==> src/rtl/clk_div_prog.sv <==
// Programmable clock-enable / square-wave divider with exact N-cycle period,
// pending-divisor staging applied only at a period boundary or phase restart.
module clk_div_prog #(
   parameter int               WIDTH       = 32,
   parameter logic [WIDTH-1:0] DEFAULT_DIV = WIDTH'(50_000),
   parameter logic [WIDTH-1:0] MIN_DIV     = WIDTH'(2)
) (
   input  logic             clk,
   input  logic             rst_n,
   input  logic             en,
   input  logic             sync,
   input  logic [WIDTH-1:0] div_in,
   input  logic             div_load,
   output logic             tick_o,
   output logic             clk_o,
   output logic [WIDTH-1:0] div_o,
   output logic             pend_o
);

   logic [WIDTH-1:0] cnt_q, cnt_nxt;
   logic [WIDTH-1:0] div_q, div_nxt;
   logic [WIDTH-1:0] pval_q, pval_nxt;
   logic             pend_q, pend_nxt;
   logic             tick_q, tick_nxt;
   logic             clk_q, clk_nxt;
   logic [WIDTH-1:0] load_val;
   logic [WIDTH-1:0] new_div;
   logic [WIDTH-1:0] half_nxt;
   logic             wrap;
   logic             apply_div;

   always_ff @(posedge clk or negedge rst_n) begin
      if (!rst_n) begin
         cnt_q  <= '0;
         div_q  <= DEFAULT_DIV;
         pval_q <= '0;
         pend_q <= 1'b0;
         tick_q <= 1'b0;
         clk_q  <= 1'b0;
      end else begin
         cnt_q  <= cnt_nxt;
         div_q  <= div_nxt;
         pval_q <= pval_nxt;
         pend_q <= pend_nxt;
         tick_q <= tick_nxt;
         clk_q  <= clk_nxt;
      end
   end

   always_comb begin
      load_val  = (div_in < MIN_DIV) ? MIN_DIV : div_in;
      wrap      = en && (cnt_q == div_q - WIDTH'(1));
      // A same-cycle load supersedes whatever is already pending.
      new_div   = div_load ? load_val : pval_q;
      apply_div = (sync || wrap) && (pend_q || div_load);

      cnt_nxt   = cnt_q;
      div_nxt   = div_q;
      pval_nxt  = pval_q;
      pend_nxt  = pend_q;

      if (div_load) begin
         pval_nxt = load_val;
         pend_nxt = 1'b1;
      end
      if (apply_div) begin
         div_nxt  = new_div;
         pend_nxt = 1'b0;
      end

      if (sync || wrap)
         cnt_nxt = '0;
      else if (en)
         cnt_nxt = cnt_q + WIDTH'(1);

      // Outputs are decoded from the next state so they line up with cnt.
      half_nxt = div_nxt - (div_nxt >> 1);
      clk_nxt  = (cnt_nxt >= half_nxt);
      tick_nxt = (cnt_nxt == div_nxt - WIDTH'(1));
   end

   // tick is suppressed in any cycle the counter is frozen.
   assign tick_o = tick_q & en;
   assign clk_o  = clk_q;
   assign div_o  = div_q;
   assign pend_o = pend_q;

endmodule
==> config.mk <==
export PLATFORM = ihp-sg13g2
export DESIGN_NAME = clk_div_prog
export DESIGN_NICKNAME = d
export VERILOG_FILES = /design/src/rtl/clk_div_prog.sv
export SDC_FILE = /design/constraint.sdc
export NUM_CORES = 1
export LEC_CHECK = 0
export ABC_AREA = 1
export BUFFER_PORTS_ARGS = -buffer_cell sg13g2_buf_2
export CORE_ASPECT_RATIO = 0.6
export CORE_MARGIN = 18
export CORE_UTILIZATION = 66
export DETAILED_ROUTE_END_ITERATION = 8
export PLACE_DENSITY = 0.95
export SYNTH_ARGS = -nofsm -noshare
export SYNTH_HDL_FRONTEND = slang
export SYNTH_SLANG_ARGS = --single-unit
export TNS_END_PERCENT = 5
==> constraint.sdc <==
create_clock -name clk -period 11.2 [get_ports clk]
set_clock_uncertainty 0.15 [all_clocks]
set_input_delay 0.56 -clock clk [delete_from_list [all_inputs] [get_ports clk]]
set_output_delay 0.56 -clock clk [all_outputs]
set_load 0.02 [all_outputs]
======== Word-level counts from Yosys, hierarchy flattened ========
Cells that the tools add are included.
word-level totals
  output and inout port bits .............. 35
  input bits .............................. 37
  logic and storage cells ................. 27
  register bits ........................... 99
cells by class
  bitwise gates (word level) .............. 1
  reduce and logical (&&, ||, !) cells .... 5
  equal/unequal tests ..................... 2
  add/subtract/negate cells ............... 4
  mux-type cells .......................... 7
  $lt $le $gt $ge ......................... 2
operators with widths
  kind                                                  count
  two-way mux 32 bit                                    5
  == test 32 bit                                        2
  subtractor 32 x 1 -> 32 bit (second input constant)   2
  adder 32 x 1 -> 32 bit (second input constant)        1
  greater-or-equal comparator 32 bit                    1
  < comparator 32 x 2 -> 1 bit (second input constant)  1
  subtractor 32 x 31 -> 32 bit                          1
  logical AND 1 bit                                     2
  logical OR 1 bit                                      2
  two-way mux 1 bit                                     2
  nonzero test 2 bit                                    1
  AND 1 bit                                             1

======== Logic depth before layout (Yosys ltp) ========
Gate-level depths: netlist of run 1.
  depth in word-level cells ............... 8
  depth in mapped cells ................... 58
  depth with buffers taken out ............ 57

======== Worst setup path after synthesis of run 1 ========
OpenSTA, ideal clock, no wires.
  path kind ............................... register -> register
  start ................................... reg div_q[1] (netlist: div_o[1])
  end ..................................... reg tick_q
  required time ........................... 10913 ps
  stages on the path, launching flop included .. 47
  buffers on the path ..................... 4
  period minus slack after synthesis ...... 4692 ps
  arrival time ............................ 4406 ps
  setup time .............................. 137 ps
  slack ................................... 6508 ps
  cells stage by stage .................... dfrbpq_1 -> nor2_2 -> nand4_1 -> buf_4 -> nor3_2 -> nand4_1 -> buf_4 -> nor3_2 -> nand4_1 -> nor3_2 -> nand4_1 -> nor3_2 -> nand4_1 -> nor3_2 -> nand3_1 -> nor2_2 -> nand2_2 -> nand3_1 -> (+11 left out) -> nor2_2 -> nand2_2 -> nor2_2 -> nand2_2 -> nor2_2 -> nand2_2 -> nor2_2 -> inv_2 -> nor2_2 -> inv_2 -> nor2_2 -> inv_1 -> nor2_2 -> nor2_1 -> a21oi_1 -> xnor2_1 -> nand4_1 -> nor4_2
between the ends
  longest elaborated chain between the ends .. 8
  elaborated cells on any way between the ends .. 9
  those cells by class .................... add/sub: 2; eq/ne: 2; mux: 2; reduce/logical: 3
RTL lines
  what                         RTL line  source
  start: declaration           21        logic [WIDTH-1:0] div_q, div_nxt;
  start signal: assignment     42        div_q <= div_nxt;
  subtractor 32 x 1 -> 32 bit  52        wrap = en && (cnt_q == div_q - WIDTH'(1));
  == test 32 bit               52
  logical AND 1 bit            52
  logical OR 1 bit             55, 71
  logical AND 1 bit            55        apply_div = (sync || wrap) && (pend_q || div_load);
  two-way mux 32 bit           66        if (apply_div) begin
  subtractor 32 x 1 -> 32 bit  79        tick_nxt = (cnt_nxt == div_nxt - WIDTH'(1));
  == test 32 bit (*)           79
  via tick_nxt                 24        logic tick_q, tick_nxt;
  end signal: assignment       45        tick_q <= tick_nxt;
  end: declaration             24
Mark *: on every way through the listed nets, which the timed path passes. The rest lies on a longest branch.
A chain may end at the register's enable or synchronous reset.

======== Worst setup path after layout of run 1 ========
Same ends and word-level chain as after synthesis.

==> flow_summary.ini, run 1 <==
[timing]
fmax_mhz = 145.1
hold_violations = 0
layout_setup_ws_ps = 4308
tightest_slew_ps = 494.6
finalCritPeriodShare = 0.6153
finalMaxSlewViolations = 0
relSlewSlack = 0.8028
fin_setup_tns_ps = 0
fin_crit_ps = 6892
whs_ps = 175.6
fanout_violations = 1
setup_viol = 0
rsz0062_at_grt = no

[grt]
antenna_found_initial = 0
track_usage = 0.1275
grt_overflow = 0
grt_max_degree = 17
first_global_vias = 7917
grt_first_pass_wirelength_um = 50570

[setup_path]
max_stage_delay_ps = 400
r2r_cells = 45
rrSetupSlack_ps = 4310
endpoint_kind = flop
r2r-start = div_o[1]$_DFF_PN0_
criticalPathCategory = flop to flop
cp.arrival_ps = 6890
crit_top_cell = nor2_2
crit_fanout = 8
critPathLaunchType = flop
r2r_end = tick_q$_DFF_PN0_
slowest_stage = nand4_1
cp.required_ps = 11200

[status]
outcome = finished, violations left
violations = fanout limit

[placed_design]
place_ws_ps = 4683
dp.cells = 1258
port_buffers = 71
globalplace.congestion = 0.5568
dp_hpwl_um = 26160

[layout]
fillers = 986
num_antenna_cells = 0
fin_nets = 1314
final_cell_count_no_fill = 1288
synthToLayoutAreaGrowth_pct = 8.732
drive_gt1_frac = 0.09627

[routing]
drt_first_pass_iters = 5
drtIter0Drc = 492
wl_um = 32420
final_antenna_net_count = 0
viasPerCell = 6.186
via_count = 7967
wl_per_cell_um = 25.17
drc = 0

[clocking]
cts_resized = 0
cts_buffers = 17
hold_buffers = 0
cts_setup_buffers = 0
h-tree-depth = 4
cts_tree = built
cts_root_buf = buf_8
clock_sinks = 99
clk_latency_ps = 300
clk_pin_slew_ps = 30
clock_path_buffers = 2

[synth]
synth.distinct_cells = 33
ys_ff_latch = 99
synth_ff_type = dfrbpq_1
synth_nets = 1231
synth_cells = 1194
syn_avg_cell_area_um2 = 12.09
ys_warn_count = 1
seq_area_frac_synth = 0.3359
synth_area_mm2 = 0.01444

[pwr]
p_switching_uw = 312.9
seqPwrFrac = 0.459
clkPwrFrac = 0.291
power_mw = 1.139
peakVddDrop_uv = 1443
p_leak_nw = 466.5
p_per_area_mw_per_mm2 = 72.52
pwr-share-comb = 0.251
p_int_uw = 825.4
power.switching_fraction = 0.2748

[worst_hold_path]
hold_depth = 1
hp-start = pval_q[31]$_DFF_PN0_
hp-class = flop to flop
whs_endpoint = pval_q[31]$_DFF_PN0_

[die]
taps = 0
chipHeight_um = 150.6
start_util = 0.6683
dieArea_mm2 = 0.03417
die_x_um = 227.0
num_rows = 30
design.core.area_mm2 = 0.02161
num_io_pins = 72

[run]
max_cap_viol_count = 0
layout by cell type (no fill, tap or decap), types with 12 or more instances in the layout:
master	netlist	routed
nand2_1	269	269
inv_1	167	180
nor2_1	162	162
dfrbpq_1	99	99
xnor2_1	75	75
buf_2	5	71
nand3_1	65	65
nor3_1	52	52
o21ai_1	52	52
buf_1	21	35
nand2b_1	34	34
a21oi_1	23	23
xor2_1	22	22
a21o_1	21	21
mux2_1	20	20
buf_16	0	16
nor4_1	15	15
nand4_1	13	13
nor2_2	12	12
cell families after synthesis:
kind of cell | after synthesis | share of synthesized area
AO/OA/AOI/OAI | 107 | 0.07436
XOR/XNOR | 97 | 0.09750
buffers and inverters | 215 | 0.09763
flip-flops | 99 | 0.3359
multiplexers | 20 | 0.02513
AND/OR/NAND/NOR | 656 | 0.3695
per-stage QoR:
step	utilization	instance area, um2
CTS	0.7266	15700
detailed placement	0.6887	14880
global placement	0.6887	14880
floorplan	-	14440
finish	0.7266	15700
global route	0.7266	15700
power by group through the flow:
stage               registers [mW]  logic (mW)  clock network (mW)
CTS                          0.522       0.279               0.332
detailed placement           0.525       0.274                   0
finish                       0.522       0.286               0.331
global placement             0.524       0.266                   0
floorplan                    0.529       0.202                   0
global route                 0.524       0.313               0.345
worst max-delay path by stage:
stage / start / end
after floorplan: div_o[1]$_DFF_PN0_ / tick_q$_DFF_PN0_
after global placement: div_o[1]$_DFF_PN0_ / tick_q$_DFF_PN0_
after detailed placement: div_o[1]$_DFF_PN0_ / tick_q$_DFF_PN0_
after CTS: div_o[1]$_DFF_PN0_ / tick_q$_DFF_PN0_
after global routing: div_o[1]$_DFF_PN0_ / tick_q$_DFF_PN0_
final: div_o[1]$_DFF_PN0_ / tick_q$_DFF_PN0_
critical path: cells and delay by family, from the launching register on:
kind                      cells  cell delay, ps
DFF                           1             230
and+or+nand+nor              35            4980
AOI/OAI and AO/OA             2             420
xor gates and xnor gates      1             120
buffers and inverters         7             830
area by class of cell:
type / count / area, um2 / area share
multi-input combinational: 880 / 8181 / 0.5210
sequential: 99 / 4850 / 0.3089
inverter: 173 / 952.6 / 0.06067
clock buffer: 17 / 749.3 / 0.04772
clock inverter: 13 / 70.76 / 0.004507
timing repair buffer: 106 / 898.1 / 0.05720
layer usage:
| metal | share of wire | routed length [um] | vias up | GRT usage |
|---|---|---|---|---|
| Metal3 | 0.51 | 16470 | 325 | 0.2303 |
| Metal4 | 0.050 | 1628 | 12 | 0.005620 |
| Metal2 | 0.44 | 14280 | 3635 | 0.2799 |
| Metal5 | 0.0012 | 38 | - | 0 |
| Metal1 | - | - | 3995 | - |
Yosys cell counts, types with 5 or more instances:
cell      number  area [um2]
nand2_1      269        1952
inv_1        167       909.0
nor2_1       162        1176
dfrbpq_1      99        4850
xnor2_1       75        1089
nand3_1       65       589.7
nor3_1        52       471.7
o21ai_1       52       471.7
nand2b_1      34       308.4
a21oi_1       23       208.7
xor2_1        22       319.3
a21o_1        21       266.7
buf_1         21       152.4
mux2_1        20       362.9
nor4_1        15       163.3
buf_4         13       188.7
nand4_1       13       141.5
nor2_2        12       130.6
a22oi_1        9       97.64
nand2_2        8       87.09
and2_1         6       54.43
inv_2          6       43.55
nor3_2         6       97.98
buf_2          5       45.36
sequential cells by signal (all words and copies together), names as in the netlist:
name / flops
div_o: 32
clk_o: 1
pend_o: 1
tick_q: 1
pval_q: 32
cnt_q: 32
Power figures use the tool's default switching activity.
==> inputs of run 2 (changes only) <==
Settings changed: CORE_UTILIZATION 66 to 56, PLACE_DENSITY 0.95 to 0.89.
Clock period 11.2 ns to 5.8 ns, I/O delays scaled along.
==> run 2 against run 1 <==
- the flow still finishes with violations (fanout limit)
- total power rose by 98%
- die area rose by 14%
- worst hold slack got worse by 140 ps
- sequential cell count did not move
- cell area rose by 6.0%
- final cell count rose by 6.9%
- sequential share of layout area fell by 1.7 points
- critical path depth rose by 3
- sequential power rose by 93%
- clock power rose by 92%
- combinational power rose by 110%
- utilization fell by 6.1 points
- largest cell class unchanged
==> flow_summary.ini, run 2 (same netlist as run 1, synthesis figures left out) <==
[clocking]
clock_sinks = 99
hold_buffers = 0
cts_tree = built
clk_latency_ps = 300
h-tree-depth = 4
cts_root_buf = buf_8
clock_path_buffers = 2
clk_pin_slew_ps = 30
cts_buffers = 17

[die]
num_io_pins = 72
chipHeight_um = 160.4
start_util = 0.5771
num_rows = 32
design.core.area_mm2 = 0.02502
die_x_um = 243.3
dieArea_mm2 = 0.03902
taps = 0

[routing]
via_count = 8498
wl_metal4_um = 2234
final_antenna_net_count = 0
drt_first_pass_iters = 5
drtIter0Drc = 699
wl_um = 35140
viasPerCell = 6.171
wl_per_cell_um = 25.52
wl_metal2_um = 15440
drc = 0
routed-wl-metal3_um = 17420

[layout]
final_cell_count_no_fill = 1377
final_util = 0.6654
layout_common_cells = nand2_1, inv_1, nor2_1, buf_1, dfrbpq_1
num_antenna_cells = 0
fin_nets = 1403
drive_gt1_frac = 0.1380
layout_commonest_cell = nand2_1
synthToLayoutAreaGrowth_pct = 15.30

[timing]
fin_setup_tns_ps = 0
finalCritPeriodShare = 0.9628
fin_crit_ps = 5584
tightest_slew_ps = 524.6
fanout_violations = 1
fmax_mhz = 179.1
hold_violations = 0
relSlewSlack = 0.7908
finalMaxSlewViolations = 0
setup_viol = 0

[setup_path]
critPathLaunchType = flop
crit_top_cell = nor2_2
slowest_stage = nand4_1
r2r_cells = 48
endpoint_kind = flop
crit_fanout = 7
max_stage_delay_ps = 240
criticalPathCategory = flop to flop
r2r-start = div_o[0]$_DFF_PN0_
rrSetupSlack_ps = 220
cp.required_ps = 5800
cp.arrival_ps = 5590
r2r_end = tick_q$_DFF_PN0_
cp_top_family = simple AND/OR/NAND/NOR gates
path_buf_inv = 8

[placed_design]
dp_hpwl_um = 27180
globalplace.congestion = 0.5448
dp.cells = 1268
port_buffers = 71

[grt]
antenna_found_initial = 0
first_global_vias = 8092
grt_max_degree = 17
track_usage = 0.1114
grt_first_pass_wirelength_um = 51220
grt_overflow = 0

[pwr]
p_leak_nw = 621.4
power_mw = 2.251
peakVddDrop_uv = 3022
p_per_area_mw_per_mm2 = 135.2

[run]
max_cap_viol_count = 0

[status]
violations = fanout limit
outcome = finished, violations left

[worst_hold_path]
hp-class = input pin to async pin
run 2: per-layer routing:
metal,up-vias,global-route usage,share of wire
Metal3,417,0.2090,0.50
Metal5,-,0,0.0013
Metal2,3890,0.2343,0.44
Metal4,10,0.004126,0.064
Metal1,4181,-,-
run 2: how the worst max path moves through the flow:
| stage | from | to | slack [ps] | cells after the start |
|---|---|---|---|---|
| after detailed placement | div_o[1]$_DFF_PN0_ | tick_q$_DFF_PN0_ | -90 | 43 |
| final | div_o[0]$_DFF_PN0_ | tick_q$_DFF_PN0_ | 220 | 48 |
| after floorplan | div_o[1]$_DFF_PN0_ | tick_q$_DFF_PN0_ | 1110 | 46 |
| after global placement | div_o[1]$_DFF_PN0_ | tick_q$_DFF_PN0_ | 280 | 45 |
| after global routing | div_o[3]$_DFF_PN0_ | clk_o$_DFF_PN0_ | -210 | 50 |
| after CTS | div_o[1]$_DFF_PN0_ | tick_q$_DFF_PN0_ | 8 | 44 |
run 2: final cells by class:
cell class | instances | area, um2
clock inverter | 13 | 70.76
fill | 1268 | 8373
clock buffer | 17 | 749.3
sequential | 99 | 4857
timing repair buffer | 195 | 1624
multi-input combinational | 880 | 8383
inverter | 173 | 967.1
run 2: power breakdown:
group	total (mW)	internal [mW]	switching, mW
sequential	1.01	0.978	0.0307
combinational	0.607	0.224	0.382
clock	0.636	0.420	0.216
run 2: per-stage QoR:
step | area, um2 | setup WS, ps | hold WS [ps]
5_1_grt | 16650 | -212.1 | 6.379
3_3_place_gp | 14960 | 282.2 | 163.2
4_1_cts | 15780 | 7.839 | 19.30
6_report | 16650 | 215.7 | 35.63
3_5_place_dp | 14960 | -85.64 | 162.8
2_1_floorplan | 14440 | 1108 | 148.9
run 2: worst reg2reg max path: cells and delay by family, from the launching register on:
| kind | cells | stage delay [ps] |
|---|---|---|
| simple gates | 37 | 4000 |
| buf+inv | 8 | 750 |
| compound gates | 2 | 230 |
| flops | 1 | 190 |
| xor+xnor | 1 | 100 |
run 2: what timing repair did:
action                                  4_1_cts  5_1_grt
endpoints found under the setup margin        2        2
resized for setup                             0       65
pin swaps                                     1       36
setup buffers                                 1       78
==> inputs of run 3 (changes only) <==
Settings changed: ABC_AREA 1 to 0.
==> run 3 against run 2 <==
- the flow still finishes with violations (fanout limit)
- non-clock buffer count down 62
- sequential power about the same
- critical path depth down 26
- highest routed layer unchanged
- largest cell class unchanged
- critical endpoint is now clk_o$_DFF_PN0_
- synthesized cell count down 4.8%
==> flow_summary.ini, run 3 <==
[die]
die_x_um = 254.2
chipHeight_um = 166.9
taps = 0
num_io_pins = 72
num_rows = 34
start_util = 0.5713
dieArea_mm2 = 0.04244
design.core.area_mm2 = 0.02801

[routing]
wl_um = 40750
via_count = 8764
final_antenna_net_count = 0
viasPerCell = 7.365
wl_per_cell_um = 34.24
wl_metal2_um = 15870
routed-wl-metal3_um = 21810
drt_first_pass_iters = 5
wl_metal4_um = 2201
drc = 0
drtIter0Drc = 846

[synth]
yosys.area.top_type = dfrbpq_1
synth.distinct_cells = 39
synth_ff_type = dfrbpq_1
seq_area_frac_synth = 0.3031
synth.top_cells.by_count = dfrbpq_1, mux2_1, xnor2_1
ys_ff_latch = 99
synth_area_mm2 = 0.01600
synth_area_leaders = dfrbpq_1, mux2_1, xnor2_1
syn_avg_cell_area_um2 = 14.07
ys_warn_count = 1
synth_cells = 1137
netlist.area_leader.share = 0.3031
yosysMostFrequentCell = dfrbpq_1
synth_nets = 1174

[worst_hold_path]
hp-class = input pin to flop
hold_depth = 2

[clocking]
cts_setup_buffers = 0
clock_sinks = 99
clk_latency_ps = 310
cts_tree = built
hold_buffers = 0
clk_pin_slew_ps = 30
clock_path_buffers = 2
cts_resized = 0
cts_root_buf = buf_8
h-tree-depth = 4
cts_buffers = 17

[setup_path]
criticalPathCategory = flop to flop
r2r_cells = 22
crit_fanout = 8
cp.required_ps = 5820
endpoint_kind = flop
cp.arrival_ps = 4960
critPathLaunchType = flop

[timing]
fanout_violations = 1
whs_ps = 60.39
fin_setup_tns_ps = 0
rsz0062_at_grt = no
relSlewSlack = 0.8002
finalCritPeriodShare = 0.8531
fmax_mhz = 202.1
hold_violations = 0
finalMaxSlewViolations = 0
fin_crit_ps = 4948
tightest_slew_ps = 500.9
setup_viol = 0

[grt]
track_usage = 0.1265
antenna_found_initial = 0
grt_max_degree = 17
grt_overflow = 0
first_global_vias = 8747
grt_first_pass_wirelength_um = 62160

[layout]
synthToLayoutAreaGrowth_pct = 4.808
layout_commonest_cell = dfrbpq_1
num_antenna_cells = 0
layout_common_cells = dfrbpq_1, mux2_1, xnor2_1, nand2_1, nor2_1
drive_gt1_frac = 0.09160
fillers = 1503
fin_nets = 1216

[pwr]
clkPwrFrac = 0.296
p_switching_uw = 616.0
pwr-share-comb = 0.235
power.switching_fraction = 0.2768
p_int_mw = 1.609
p_leak_nw = 789.1
peakVddDrop_uv = 1211
seqPwrFrac = 0.469
p_per_area_mw_per_mm2 = 132.7

[status]
violations = fanout limit
outcome = finished, violations left

[placed_design]
port_buffers = 71
globalplace.congestion = 0.5975
dp_hpwl_um = 32760

[run]
max_cap_viol_count = 0
[run 3: changes by cell type after synthesis, sizes merged, moves of 13 or more]
cell	delta
nand2	-194
inv	-106
nor2	-92
buf	+68
mux2	+67
a21oi	+30
a221oi	+26
and2	+24
nand4	+17
nor4	+16
or2	+15
xor2	+14
and3	+13
nor2b	+13
[run 3: power by group through the flow]
stage               clock network [mW]  logic [mW]  registers (mW)
floorplan                            0       0.372            1.04
global placement                     0       0.486            1.05
detailed placement                   0       0.499            1.05
CTS                              0.656       0.505            1.04
global route                     0.683       0.555            1.05
finish                           0.658       0.523            1.04
[run 3: cell type report]
| cell class | count | area (um2) | area share |
|---|---|---|---|
| Clock buffer | 17 | 749.3 | 0.04469 |
| Clock inverter | 13 | 70.76 | 0.004220 |
| Inverter | 67 | 370.1 | 0.02207 |
| Multi-Input combinational cell | 861 | 9634 | 0.5746 |
| Sequential cell | 99 | 4850 | 0.2892 |
| Timing Repair Buffer | 133 | 1094 | 0.06525 |
[run 3: final timing paths]
path / startpoint / slack, ps / endpoint
max: div_o[1]$_DFF_PN0_ / 850 / clk_o$_DFF_PN0_
min: div_in[31] / 60 / pval_q[31]$_DFF_PN0_
max reg2reg: div_o[1]$_DFF_PN0_ / 850 / clk_o$_DFF_PN0_
min reg2reg: pval_q[31]$_DFF_PN0_ / 180 / pval_q[31]$_DFF_PN0_
max in group asynchronous: rst_n / 4280 / cnt_q[16]$_DFF_PN0_
min in group asynchronous: rst_n / 230 / pval_q[26]$_DFF_PN0_
[run 3: layer usage]
layer   global-route usage  up-vias  share of wire
Metal2              0.2482     4104           0.39
Metal1                   -     4073              -
Metal5            0.004921        -          0.021
Metal4            0.005859       68          0.054
Metal3              0.2457      519           0.54
[run 3: logic make-up after synthesis]
group	Yosys count	share of synthesized area
and+or+nand+nor	481	0.2818
xor gates and xnor gates	121	0.1098
AOI/OAI and AO/OA	172	0.1119
muxes	87	0.09867
buffers and inverters	177	0.09470
DFF	99	0.3031
[run 3: worst max-delay path, cell delays in order (launching register included)]
cell and delay [ps]:
dfrbpq_1 230, nor4_2 230, and3_2 220, buf_1 200, a21oi_1 110, nor4_1 180
or2_1 230, nand3_1 260, o21ai_1 390, buf_1 260, buf_1 200, buf_1 210
buf_1 220, buf_1 270, mux2_1 240, nand2b_1 170, o21ai_1 170, nand2_1 110
xnor2_1 100, nand4_1 190, nor4_2 160, o21ai_1 100, a221oi_1 170
[run 3: per-stage QoR]
stage / utilization / cells / cell area [um2] / setup WS, ps / power, mW
global route: 0.5987 / 1190 / 16770 / 587.9 / 2.287
detailed placement: 0.5694 / 1160 / 15950 / 1132 / 1.548
floorplan: - / 1137 / 16000 / 2399 / 1.411
global placement: 0.5694 / 1160 / 15950 / 1409 / 1.533
finish: 0.5987 / 1190 / 16770 / 851.9 / 2.225
CTS: 0.5987 / 1190 / 16770 / 1072 / 2.202
